## config.mk

```make
export PLATFORM = ihp-sg13g2
export DESIGN_NAME = multichannel_clock_divider_flat
export DESIGN_NICKNAME = d
export VERILOG_FILES = /design/src/rtl/global_if.sv /design/src/rtl/multichannel_clock_divider.sv /design/src/flat_wrapper.sv
export SDC_FILE = /design/constraint.sdc
export NUM_CORES = 1
export LEC_CHECK = 0
export ABC_AREA = 1
export BUFFER_PORTS_ARGS = -buffer_cell sg13g2_buf_2
export CAP_MARGIN = 10
export CELL_PAD_IN_SITES_DETAIL_PLACEMENT = 0
export CELL_PAD_IN_SITES_GLOBAL_PLACEMENT = 1
export CORE_MARGIN = 20
export CORE_UTILIZATION = 50
export DETAILED_ROUTE_END_ITERATION = 6
export GPL_ROUTABILITY_DRIVEN = 0
export PLACE_DENSITY = 0.87
export SLEW_MARGIN = 30
export SYNTH_ARGS = -nofsm -noshare
export SYNTH_HDL_FRONTEND = slang
export SYNTH_SLANG_ARGS = --single-unit
```

## constraint.sdc

```tcl
create_clock -name clk_in -period 4.58 [get_ports clk_in]
set_clock_uncertainty 0.05 [all_clocks]
set_input_delay 0.229 -clock clk_in [delete_from_list [all_inputs] [get_ports clk_in]]
set_output_delay 0.229 -clock clk_in [all_outputs]
set_load 0.05 [all_outputs]
```

## src/rtl/global_if.sv

```systemverilog
// Global control bundle shared by the LED controller blocks.
// Carries the async reset and the low-power freeze request.
interface global_if;
  logic reset;
  logic sleep;

  modport src (
    output reset,
    output sleep
  );

  modport sink (
    input reset,
    input sleep
  );
endinterface

```

## src/rtl/multichannel_clock_divider.sv

```systemverilog
// N-channel programmable clock divider with per-channel duty,
// boundary-only reconfiguration, phase sync and sleep freeze.
module multichannel_clock_divider #(
  parameter int CHANNELS = 4,
  parameter int WIDTH    = 8
) (
  input  logic                               clk_in,
  global_if.sink                             glb,
  input  logic [CHANNELS-1:0]                enable,
  input  logic [CHANNELS-1:0][WIDTH-1:0]     divisor,
  input  logic [CHANNELS-1:0][WIDTH-1:0]     duty,
  input  logic                               sync_strobe,
  output logic [CHANNELS-1:0]                clk_out,
  output logic [CHANNELS-1:0]                period_done
);

  localparam logic [WIDTH-1:0] ZERO = '0;
  localparam logic [WIDTH-1:0] ONE  = WIDTH'(1);
  localparam logic [WIDTH-1:0] TWO  = WIDTH'(2);

  logic rst;
  logic sleep;

  assign rst   = glb.reset;
  assign sleep = glb.sleep;

  logic [CHANNELS-1:0][WIDTH-1:0] cnt_q, cnt_d;
  logic [CHANNELS-1:0][WIDTH-1:0] pa_q, pa_d;
  logic [CHANNELS-1:0][WIDTH-1:0] ha_q, ha_d;
  logic [CHANNELS-1:0]            act_q, act_d;
  logic [CHANNELS-1:0]            clk_q, clk_d;
  logic [CHANNELS-1:0]            pd_q, pd_d;

  function automatic logic [WIDTH-1:0] heff(
    input logic [WIDTH-1:0] p,
    input logic [WIDTH-1:0] h
  );
    return (h < p) ? h : p;
  endfunction

  // act_q marks a channel that has loaded a runnable period;
  // a channel that is not active reloads before its first cnt=0.
  always_comb begin
    for (int c = 0; c < CHANNELS; c++) begin
      cnt_d[c] = cnt_q[c];
      pa_d[c]  = pa_q[c];
      ha_d[c]  = ha_q[c];
      act_d[c] = act_q[c];
      clk_d[c] = 1'b0;
      pd_d[c]  = 1'b0;

      if (!enable[c]) begin
        cnt_d[c] = ZERO;
        pa_d[c]  = divisor[c];
        ha_d[c]  = duty[c];
        act_d[c] = 1'b0;
      end else if (sync_strobe ||
                   (!sleep &&
                    (!act_q[c] ||
                     cnt_q[c] == pa_q[c] - ONE))) begin
        cnt_d[c] = ZERO;
        pa_d[c]  = divisor[c];
        ha_d[c]  = duty[c];
        act_d[c] = divisor[c] >= TWO;
        clk_d[c] = act_d[c] && !sleep &&
                   (ZERO < heff(divisor[c], duty[c]));
      end else if (sleep) begin
        cnt_d[c] = cnt_q[c];
      end else begin
        cnt_d[c] = cnt_q[c] + ONE;
        clk_d[c] = cnt_d[c] < heff(pa_q[c], ha_q[c]);
        pd_d[c]  = cnt_d[c] == pa_q[c] - ONE;
      end
    end
  end

  always_ff @(posedge clk_in or posedge rst) begin
    if (rst) begin
      cnt_q <= '0;
      pa_q  <= '0;
      ha_q  <= '0;
      act_q <= '0;
      clk_q <= '0;
      pd_q  <= '0;
    end else begin
      cnt_q <= cnt_d;
      pa_q  <= pa_d;
      ha_q  <= ha_d;
      act_q <= act_d;
      clk_q <= clk_d;
      pd_q  <= pd_d;
    end
  end

  assign clk_out     = clk_q;
  assign period_done = pd_q;

endmodule
```

## src/flat_wrapper.sv

```systemverilog
// flat-port wrapper written by rule: the top's interface ports become plain ports
module multichannel_clock_divider_flat 
#(
  parameter int CHANNELS = 4,
  parameter int WIDTH    = 8
)
  (clk_in, enable, divisor, duty, sync_strobe, clk_out, period_done, glb_reset, glb_sleep);
  global_if glb_i ();
  input  logic clk_in;
  input  logic [CHANNELS-1:0] enable;
  input  logic [CHANNELS-1:0][WIDTH-1:0] divisor;
  input  logic [CHANNELS-1:0][WIDTH-1:0] duty;
  input  logic sync_strobe;
  output logic [CHANNELS-1:0] clk_out;
  output logic [CHANNELS-1:0] period_done;
  input wire logic [$bits(glb_i.reset)-1:0] glb_reset;
  input wire logic [$bits(glb_i.sleep)-1:0] glb_sleep;
  assign glb_i.reset = glb_reset;
  assign glb_i.sleep = glb_sleep;
  multichannel_clock_divider #(.CHANNELS(CHANNELS), .WIDTH(WIDTH)) u_core (.clk_in(clk_in), .glb(glb_i), .enable(enable), .divisor(divisor), .duty(duty), .sync_strobe(sync_strobe), .clk_out(clk_out), .period_done(period_done));
endmodule
```

==> results.py, run 1 <==
metrics = {
    "die": {
        "tap_cells": 0,
        "fp.dieH_um": 206,
        "die_width_um": 206,
        "fp.dieArea_um2": 42500,
        "ios": 80,
        "initial_core_util": 0.513,
        "core-area_um2": 26900,
        "rows": 43,
    },
    "detailed_routing": {
        "vias": 6666,
        "vias_per_cell": 5.74,
        "drtAntennaViolNets": 0,
        "wl_metal4_um": 613,
        "drt-wirelength-per-cell_um": 20.9,
        "first_pass_iters": 4,
        "routed_wl_mm": 24.3,
        "drt_first_iter_violations": 247,
        "drc": 0,
        "routed-wl-metal3_mm": 10.2,
        "wl_metal2_mm": 13.5,
    },
    "final_layout": {
        "num-nets-final": 1231,
        "final_cell_mix": "212 x nand2_1, 157 x inv_1, 137 x o21ai_1",
        "diodes": 0,
        "area_delta_synth_final_pct": 9.72,
        "finish.utilization": 0.562,
        "layout_commonest_cell": "nand2_1",
        "layout-drive-gt1-share": 0.108,
        "fillers": 1582,
    },
    "synth": {
        "synthSimpleGateAreaFrac": 0.243,
        "synth_nets": 1118,
        "syn_area_per_cell_um2": 13.2,
        "synthMuxAreaShare": 0.00263,
        "synth_compound_area_frac": 0.152,
        "synth-xor-area-share": 0.116,
        "yosys.cell_types.count": 33,
        "ys_seq_area_frac": 0.384,
        "yosys_most_used_dff": "dfrbpq_1",
        "syn_inst": 1046,
        "yosys_register_bits": 108,
        "synth_top_area_cell": "dfrbpq_1",
        "synth_comb_area_leader": "simple AND/OR/NAND/NOR gates",
        "ys_top_cells_by_area": "dfrbpq_1 38%, nand2_1 11%, xnor2_1 9.7%",
        "yosysTopAreaCellShare": 0.384,
        "synthesis.area_um2": 13800,
        "yosys_warnings": 1,
    },
    "sta": {
        "drv_fanout": 1,
        "slew_headroom": 0.872,
        "tightest_slew_ns": 0.321,
        "fin_ws_ns": 2.33,
        "whs_ns": 0.0469,
        "setup-violations-final": 0,
        "rsz0062_at_grt": "no",
        "tns_ns": 0,
        "slew_viol_final": 0,
        "fmax_mhz": 445,
        "hold_viol": 0,
        "period_needed_ns": 2.25,
        "finalCritPeriodShare": 0.490,
    },
    "critical_path": {
        "critPathMaxFanout": 7,
        "critPathSlowestCell": "dfrbpq_1",
        "r2r_end": "u_core.ha_q[9]",
        "cp_slowest_stage_delay_ns": 0.23,
        "reg2reg_depth": 18,
        "setup.worst_path.start_class": "flip-flop",
        "path_delay_family": "simple AND/OR/NAND/NOR gates",
        "rrSetupSlack_ns": 2.33,
        "endpoint_kind": "flip-flop",
        "reg2reg_from": "u_core.pa_q[9]",
        "crit_path_end": "u_core.ha_q[9]",
        "critical_path_cell_count": 18,
        "crit_path_frequent_cell": "buf_1",
        "cp_cell_sequence": "nor2_2 -> nand2_2 -> nor2_2 -> nand2_1 -> nor2_1 -> nand2_1 -> xnor2_1 -> xnor2_1 -> nand4_1 -> a21oi_1 -> nand2b_2 -> nor2b_2 -> buf_1 -> buf_1 -> buf_1 -> buf_1 -> nand2_1 -> o21ai_1",
        "crit_type": "reg2reg",
        "setup.worst_path.start": "u_core.pa_q[9]",
        "critPathRequiredTime_ns": 4.70,
        "crit_arrival_ns": 2.37,
        "crit_buf_inv": 4,
    },
    "place": {
        "post-place-ws_ns": 2.35,
        "numPortBuffers": 79,
        "hpwl_mm": 19.7,
    },
    "run_status": {
        "violations": "max-fanout violations",
        "status": "complete, but fails checks",
    },
    "run": {
        "cap_violations": 0,
    },
    "global_routing": {
        "grt_first_pass_wirelength_mm": 39.4,
        "grtUsageTotal": 0.0779,
        "grt_overflow": 0,
        "grt_max_degree": 17,
        "antenna_found_initial": 0,
        "grt_pass1_vias": 6746,
    },
    "clock_network": {
        "cts_hold_buffers": 0,
        "clkSlewWorstSetupHoldPaths_ns": 0.03,
        "cts_buffers": 17,
        "cts_max_path_buffers": 2,
        "cts_root_buf": "buf_8",
        "cts_tree": "built",
        "cts.sinks": 108,
        "postCtsSetupRepairBufs": 0,
        "ctsResizeCount": 0,
        "htreeDepth": 4,
        "clk-insertion-delay-late_ns": 0.30,
    },
    "pwr": {
        "cellLeakagePower_nw": 803,
        "irDropWorstVdd_v": 0.00492,
        "power.density_nw_per_um2": 165,
    },
    "hold_path": {
        "min_path_type": "in2reg",
    },
}
-- cell usage after synthesis (2+ instances only) --
| master | number |
|---|---|
| nor2_1 | 65 |
| nand2_2 | 11 |
| nand2b_2 | 2 |
| nand4_1 | 9 |
| dfrbpq_1 | 108 |
| buf_8 | 11 |
| xnor2_1 | 92 |
| xor2_1 | 18 |
| nor3_2 | 2 |
| inv_1 | 153 |
| mux2_1 | 2 |
| buf_4 | 9 |
| a21o_1 | 3 |
| nor3_1 | 20 |
| inv_8 | 3 |
| nand2b_1 | 16 |
| nor2_2 | 6 |
| nand3b_1 | 3 |
| o21ai_1 | 137 |
| nor4_1 | 10 |
| nor2b_1 | 3 |
| inv_2 | 2 |
| a22oi_1 | 51 |
| buf_2 | 6 |
| nand2_1 | 212 |
| a21oi_1 | 28 |
| nand3_1 | 52 |
| buf_1 | 7 |
-- per-stage QoR --
step | cell area, um^2 | std cells | power, mW
2_1_floorplan | 13800 | 1046 | 1.63
3_3_place_gp | 14400 | 1140 | 1.71
3_5_place_dp | 14400 | 1140 | 1.71
4_1_cts | 15100 | 1161 | 2.52
5_1_grt | 15100 | 1161 | 2.60
6_report | 15100 | 1161 | 2.50
-- state kept, by name (all words and copies together) (netlist names) --
register / count
u_core.pa_q: 32
u_core.period_done: 4
u_core.cnt_q: 32
u_core.act_q: 4
u_core.ha_q: 32
u_core.clk_out: 4
-- layout make-up --
cell class,count,area (um^2),area share
repair buffers,127,1070,0.0704
inverters,159,913,0.0603
clock inverters,4,21.8,0.00144
clock buffers,17,749,0.0495
multi-input cells,746,7100,0.469
flip-flops and latches,108,5290,0.350
-- where the power goes --
group          switching [mW]  total [mW]  internal [mW]
Sequential             0.0301        1.35           1.32
Combinational           0.212       0.347          0.134
Clock                   0.271       0.797          0.526
Total                   0.514        2.50           1.98
-- per-layer routing --
layer / vias up / GRT usage / part of all wire
Metal3: 87 / 0.119 / 0.42
Metal2: 2884 / 0.202 / 0.56
Metal4: 0 / 0.000740 / 0.025
Metal1: 3695 / - / -
Metal5: - / 0 / 0
-- worst register-to-register path: cells and delay by family (launching register included) --
| kind | cells | stage delay [ns] |
|---|---|---|
| compound gates | 2 | 0.10 |
| xor+xnor | 2 | 0.25 |
| buf+inv | 4 | 0.62 |
| flops | 1 | 0.23 |
| simple gates | 10 | 0.89 |
-- worst min path at each step --
stage,startpoint,to,slack (ns),cells after the start
4_1_cts,enable[1],u_core.clk_out[1],0.03,3
6_report,enable[1],u_core.clk_out[1],0.05,3
3_5_place_dp,u_core.ha_q[9],u_core.ha_q[9],0.24,2
5_1_grt,enable[1],u_core.clk_out[1],0.009,3
3_3_place_gp,u_core.ha_q[9],u_core.ha_q[9],0.24,2
2_1_floorplan,u_core.ha_q[9],u_core.ha_q[9],0.22,2
-- cells by family (layout without fill, tap and decap cells) --
logic type	after synthesis	in the layout
simple gates	414	414
buf+inv	192	307
flops	108	108
compound gates	220	220
xor+xnor	110	110
mux	2	2
Note: power is estimated with default switching activity, not from simulation.
==> run 2, diff against run 1 <==
--- a/config.mk
+++ b/config.mk
@@ -11,10 +11,10 @@
 export CELL_PAD_IN_SITES_DETAIL_PLACEMENT = 0
 export CELL_PAD_IN_SITES_GLOBAL_PLACEMENT = 1
 export CORE_MARGIN = 20
-export CORE_UTILIZATION = 50
+export CORE_UTILIZATION = 42
 export DETAILED_ROUTE_END_ITERATION = 6
 export GPL_ROUTABILITY_DRIVEN = 0
-export PLACE_DENSITY = 0.87
+export PLACE_DENSITY = 0.77
 export SLEW_MARGIN = 30
 export SYNTH_ARGS = -nofsm -noshare
 export SYNTH_HDL_FRONTEND = slang
==> constraint.sdc (replaced) <==
create_clock -name clk_in -period 1.91 [get_ports clk_in]
set_clock_uncertainty 0.05 [all_clocks]
set_input_delay 0.0955 -clock clk_in [delete_from_list [all_inputs] [get_ports clk_in]]
set_output_delay 0.0955 -clock clk_in [all_outputs]
set_load 0.05 [all_outputs]
==> results.py, run 2 (synthesis gave the netlist of run 1 again) <==
metrics = {
    "run_status": {
        "status": "complete, but fails checks",
        "violations": "max-fanout violations",
    },
    "global_routing": {
        "antenna_found_initial": 0,
        "grtUsageTotal": 0.0756,
        "grt_overflow": 0,
        "grt_pass1_vias": 7414,
        "grt_max_degree": 17,
        "grt_first_pass_wirelength_mm": 43.8,
    },
    "sta": {
        "hold_viol": 0,
        "setup-violations-final": 0,
        "whs_ns": 0.170,
        "fmax_mhz": 543,
        "slew_viol_final": 0,
        "finalCritPeriodShare": 0.964,
        "slew_headroom": 0.903,
        "tns_ns": 0,
        "tightest_slew_ns": 0.244,
        "drv_fanout": 1,
        "period_needed_ns": 1.84,
        "rsz0062_at_grt": "yes",
    },
    "critical_path": {
        "crit_type": "reg2reg",
        "crit_arrival_ns": 1.96,
        "critPathMaxFanout": 7,
        "crit_path_frequent_cell": "nand2_2",
        "setup.worst_path.start_class": "flip-flop",
        "cp_cell_sequence": "nor2_2 -> nand3_1 -> nand2b_2 -> nor2_2 -> xnor2_1 -> xnor2_1 -> nor3_2 -> a21oi_2 -> nand2b_1 -> nand2_2 -> inv_4 -> nand2_2 -> buf_8 -> inv_8 -> nand2_2 -> o21ai_1",
        "critPathSlowestCell": "dfrbpq_2",
        "cp_slowest_stage_delay_ns": 0.19,
        "endpoint_kind": "flip-flop",
        "path_delay_family": "simple AND/OR/NAND/NOR gates",
        "critPathRequiredTime_ns": 2.03,
        "crit_buf_inv": 3,
    },
    "clock_network": {
        "cts.sinks": 108,
        "cts_root_buf": "buf_8",
        "clk-insertion-delay-late_ns": 0.30,
        "cts_max_path_buffers": 2,
        "clkSlewWorstSetupHoldPaths_ns": 0.03,
        "cts_tree": "built",
        "htreeDepth": 4,
        "cts_buffers": 17,
    },
    "detailed_routing": {
        "drtAntennaViolNets": 0,
        "drc": 0,
        "routed_wl_mm": 27.4,
        "drt_first_iter_violations": 307,
        "vias": 7214,
        "first_pass_iters": 4,
        "vias_per_cell": 5.57,
        "drt-wirelength-per-cell_um": 21.2,
        "wl_metal4_um": 773,
        "routed-wl-metal3_mm": 11.4,
        "wl_metal2_mm": 15.2,
    },
    "die": {
        "core-area_um2": 32100,
        "rows": 47,
        "die_width_um": 221,
        "tap_cells": 0,
        "fp.dieArea_um2": 48900,
        "ios": 80,
        "fp.dieH_um": 221,
        "initial_core_util": 0.429,
    },
    "pwr": {
        "power.density_nw_per_um2": 361,
        "irDropWorstVdd_v": 0.00545,
        "power_frac_comb": 0.167,
        "p_int_mw": 4.91,
        "cellLeakagePower_nw": 1040,
        "pwr-share-seq": 0.523,
        "swShare": 0.207,
        "switching_power_mw": 1.28,
        "clkPwrFrac": 0.309,
    },
    "run": {
        "cap_violations": 0,
    },
    "final_layout": {
        "final_cell_mix": "197 x nand2_1, 153 x inv_1, 137 x o21ai_1",
        "diodes": 0,
        "reg.largest.list": "u_core.cnt_q (32), u_core.ha_q (32), u_core.pa_q (32)",
        "finish.utilization": 0.534,
        "area_delta_synth_final_pct": 24.4,
        "num-nets-final": 1365,
        "design_area_um2": 17200,
        "layout-drive-gt1-share": 0.157,
        "fillers": 1858,
        "layout_commonest_cell": "nand2_1",
    },
    "place": {
        "hpwl_mm": 20.8,
        "placed_cell_area_um2": 14700,
        "numPortBuffers": 79,
    },
    "hold_path": {
        "min_path_type": "in2reg",
    },
}
==> run 2: power by group through the flow <==
stage | registers, mW | clock network [mW] | logic (mW)
CTS | 3.24 | 1.95 | 0.978
global placement | 3.26 | 0 | 0.866
global route | 3.25 | 2.03 | 1.16
detailed placement | 3.26 | 0 | 0.875
floorplan | 3.26 | 0 | 0.646
finish | 3.24 | 1.92 | 1.04
==> run 2: per-stage QoR <==
stage | setup slack, ns | instances | power [mW]
after CTS | 0.00160 | 1267 | 6.17
after global placement | -0.0186 | 1164 | 4.13
final | 0.0694 | 1295 | 6.20
after floorplan | 0.228 | 1046 | 3.91
after global routing | -0.0765 | 1295 | 6.45
after detailed placement | -0.0368 | 1164 | 4.14
==> run 2: worst min-delay path: cells and delay by family <==
| kind | cells | cell delay (ns) |
|---|---|---|
| buffers and inverters | 3 | 0.26 |
| AO/OA/AOI/OAI | 1 | 0.05 |
| AND/OR/NAND/NOR | 1 | 0.08 |
==> run 2: per-layer routing <==
layer   part of all wire  vias up  global-route usage
Metal5           0.00087        -                   0
Metal4             0.028        3             0.00118
Metal3              0.42      121               0.117
Metal2              0.56     3119               0.192
Metal1                 -     3971                   -
==> run 2: cell type report <==
cell class                 instances  area (um^2)  share of cell area
multi-input combinational        746         7210               0.420
clock buffer                      17          749              0.0437
inverter                         159          920              0.0536
clock inverter                     4         21.8             0.00127
timing repair buffer             261         2970               0.173
sequential                       108         5300               0.309
==> run 2: path summary, 6_finish.rpt <==
| check | slack, ns | cells after the start | startpoint | end |
|---|---|---|---|---|
| min in group asynchronous | 0.35 | 3 | glb_reset | u_core.ha_q[7] |
| setup / recovery | 0.07 | 16 | u_core.pa_q[16] | u_core.cnt_q[17] |
| hold reg to reg | 0.24 | 2 | u_core.ha_q[9] | u_core.ha_q[9] |
| hold / removal | 0.17 | 5 | sync_strobe | u_core.act_q[3] |
| setup reg to reg | 0.07 | 16 | u_core.pa_q[16] | u_core.cnt_q[17] |
| max in group asynchronous | 0.83 | 6 | glb_reset | u_core.pa_q[25] |
==> run 2: timing repair <==
item                                   CTS  global route
endpoints found under the hold margin   74             0
pin swaps                                1            38
setup endpoints to repair                7           100
hold buffers                            71             0
gates resized for setup                  3            67
setup buffers                           11            31
==> run 3, diff against run 2 <==
--- a/config.mk
+++ b/config.mk
@@ -8,13 +8,11 @@
 export ABC_AREA = 1
 export BUFFER_PORTS_ARGS = -buffer_cell sg13g2_buf_2
 export CAP_MARGIN = 10
-export CELL_PAD_IN_SITES_DETAIL_PLACEMENT = 0
-export CELL_PAD_IN_SITES_GLOBAL_PLACEMENT = 1
 export CORE_MARGIN = 20
-export CORE_UTILIZATION = 42
+export CORE_UTILIZATION = 55
 export DETAILED_ROUTE_END_ITERATION = 6
 export GPL_ROUTABILITY_DRIVEN = 0
-export PLACE_DENSITY = 0.77
+export PLACE_DENSITY = 0.78
 export SLEW_MARGIN = 30
 export SYNTH_ARGS = -nofsm -noshare
 export SYNTH_HDL_FRONTEND = slang
==> results.py, run 3 (synthesis gave the netlist of run 1 again) <==
metrics = {
    "detailed_routing": {
        "drt_first_iter_violations": 509,
        "vias_per_cell": 6.02,
        "drc": 0,
        "vias": 7740,
        "routed_wl_mm": 28.4,
        "first_pass_iters": 5,
        "drt-wirelength-per-cell_um": 22.1,
        "drtAntennaViolNets": 0,
    },
    "critical_path": {
        "cp_cell_sequence": "nor2_2 -> nand2_2 -> nor3_2 -> buf_2 -> nand3_1 -> xnor2_1 -> xnor2_1 -> nand2_1 -> a21o_1 -> nand2_2 -> inv_2 -> nand2_2 -> buf_8 -> inv_8 -> nand2_2 -> o21ai_1",
        "cp_slowest_stage_delay_ns": 0.20,
        "crit_type": "reg2reg",
        "setup.worst_path.start_class": "flip-flop",
        "crit_path_frequent_cell": "nand2_2",
        "reg2reg_depth": 16,
        "critPathRequiredTime_ns": 2.00,
        "critPathMaxFanout": 8,
        "critical_path_cell_count": 16,
        "critPathSlowestCell": "dfrbpq_2",
        "endpoint_kind": "flip-flop",
        "crit_buf_inv": 4,
        "path_delay_family": "simple AND/OR/NAND/NOR gates",
        "rrSetupSlack_ns": -0.16,
        "crit_arrival_ns": 2.17,
    },
    "final_layout": {
        "num-nets-final": 1356,
        "final_cell_mix": "195 x nand2_1, 153 x inv_1, 137 x o21ai_1",
        "fin_cells": 1286,
        "reg.largest.list": "u_core.cnt_q (32), u_core.ha_q (32), u_core.pa_q (32)",
        "layout_commonest_cell": "nand2_1",
        "diodes": 0,
        "finish.utilization": 0.700,
        "area_delta_synth_final_pct": 24.3,
        "layout-drive-gt1-share": 0.152,
    },
    "die": {
        "die_width_um": 198,
        "fp.dieArea_um2": 39400,
        "fp.dieH_um": 198,
        "ios": 80,
        "core-area_um2": 24500,
        "initial_core_util": 0.564,
        "rows": 41,
        "tap_cells": 0,
    },
    "place": {
        "hpwl_mm": 19.3,
        "dp_cells": 1163,
        "numPortBuffers": 79,
    },
    "pwr": {
        "cellLeakagePower_nw": 603,
        "power.density_nw_per_um2": 363,
        "total_power_mw": 6.22,
        "irDropWorstVdd_v": 0.00486,
    },
    "sta": {
        "tns_ns": -1.08,
        "period_needed_ns": 2.07,
        "slew_headroom": 0.898,
        "hold_viol": 0,
        "tightest_slew_ns": 0.255,
        "drv_fanout": 1,
        "setup-violations-final": 18,
        "slew_viol_final": 0,
        "fmax_mhz": 482,
        "rsz0062_at_grt": "yes",
        "fin_ws_ns": -0.164,
        "finalCritPeriodShare": 1.09,
    },
    "clock_network": {
        "cts_root_buf": "buf_8",
        "cts_max_path_buffers": 2,
        "cts_tree": "built",
        "clk-insertion-delay-late_ns": 0.30,
        "clkSlewWorstSetupHoldPaths_ns": 0.03,
        "cts.sinks": 108,
        "cts_buffers": 17,
        "htreeDepth": 4,
    },
    "global_routing": {
        "grt_pass1_vias": 7188,
        "grtUsageTotal": 0.0912,
        "antenna_found_initial": 0,
        "grt_first_pass_wirelength_mm": 43.0,
        "grt_overflow": 0,
        "grt_max_degree": 17,
    },
    "run_status": {
        "status": "complete, but fails checks",
        "violations": "max-fanout violations, negative setup slack",
    },
    "hold_path": {
        "min_path_type": "in2async",
    },
    "run": {
        "cap_violations": 0,
    },
}
## run 3: cell types whose count changed in the layout (fill, tap and decap cells not counted), sizes merged
cell | previous run | this run
buf | 208 | 200
dlygate4sd3 | 70 | 69
## run 3: per-stage QoR
stage	setup WS, ns	hold WS, ns	area [um^2]
2_1_floorplan	0.228	0.131	13800
3_3_place_gp	0.0678	0.218	14600
3_5_place_dp	-0.000771	0.222	14600
4_1_cts	0.00594	0.105	16500
5_1_grt	-0.256	0.110	17100
6_report	-0.164	0.115	17100
## run 3: tightest hold or removal path, delay by kind of cell
kind / cells / cell delay, ns
buf+inv: 3 / 0.25
## run 3: final cells by class
cell class,instances,area [um^2]
timing repair buffer,252,2940
multi-input combinational,746,7220
sequential,108,5300
inverter,159,920
clock inverter,4,21.8
fill,1086,7330
clock buffer,17,749
## run 3: power breakdown
part           switching, mW  total (mW)  internal (mW)
clock                  0.642        1.90           1.26
combinational          0.588        1.07          0.481
sequential            0.0678        3.24           3.18
## run 3: repair_timing
action | CTS | global route
endpoints found under the hold margin | 74 | 0
cloned | 0 | 0
pin swaps | 0 | 29
setup buffers | 0 | 33
setup endpoints to repair | 2 | 96
hold buffers | 69 | 0
gates resized for setup | 1 | 72
## run 3: worst paths after layout
kind,startpoint,to
max in group asynchronous,glb_reset,u_core.ha_q[9]
worst max register to register,u_core.pa_q[25],u_core.cnt_q[30]
worst min-delay path,glb_reset,u_core.cnt_q[14]
min in group clk_in,sync_strobe,u_core.act_q[3]
worst min register to register,u_core.ha_q[13],u_core.ha_q[13]
worst max-delay path,u_core.pa_q[25],u_core.cnt_q[30]
## run 3: per-layer routing
metal,up-vias,track usage,routed length [um]
Metal5,-,0,41
Metal3,394,0.130,11000
Metal4,7,0.00876,2420
Metal2,3392,0.240,14900
Metal1,3947,-,-
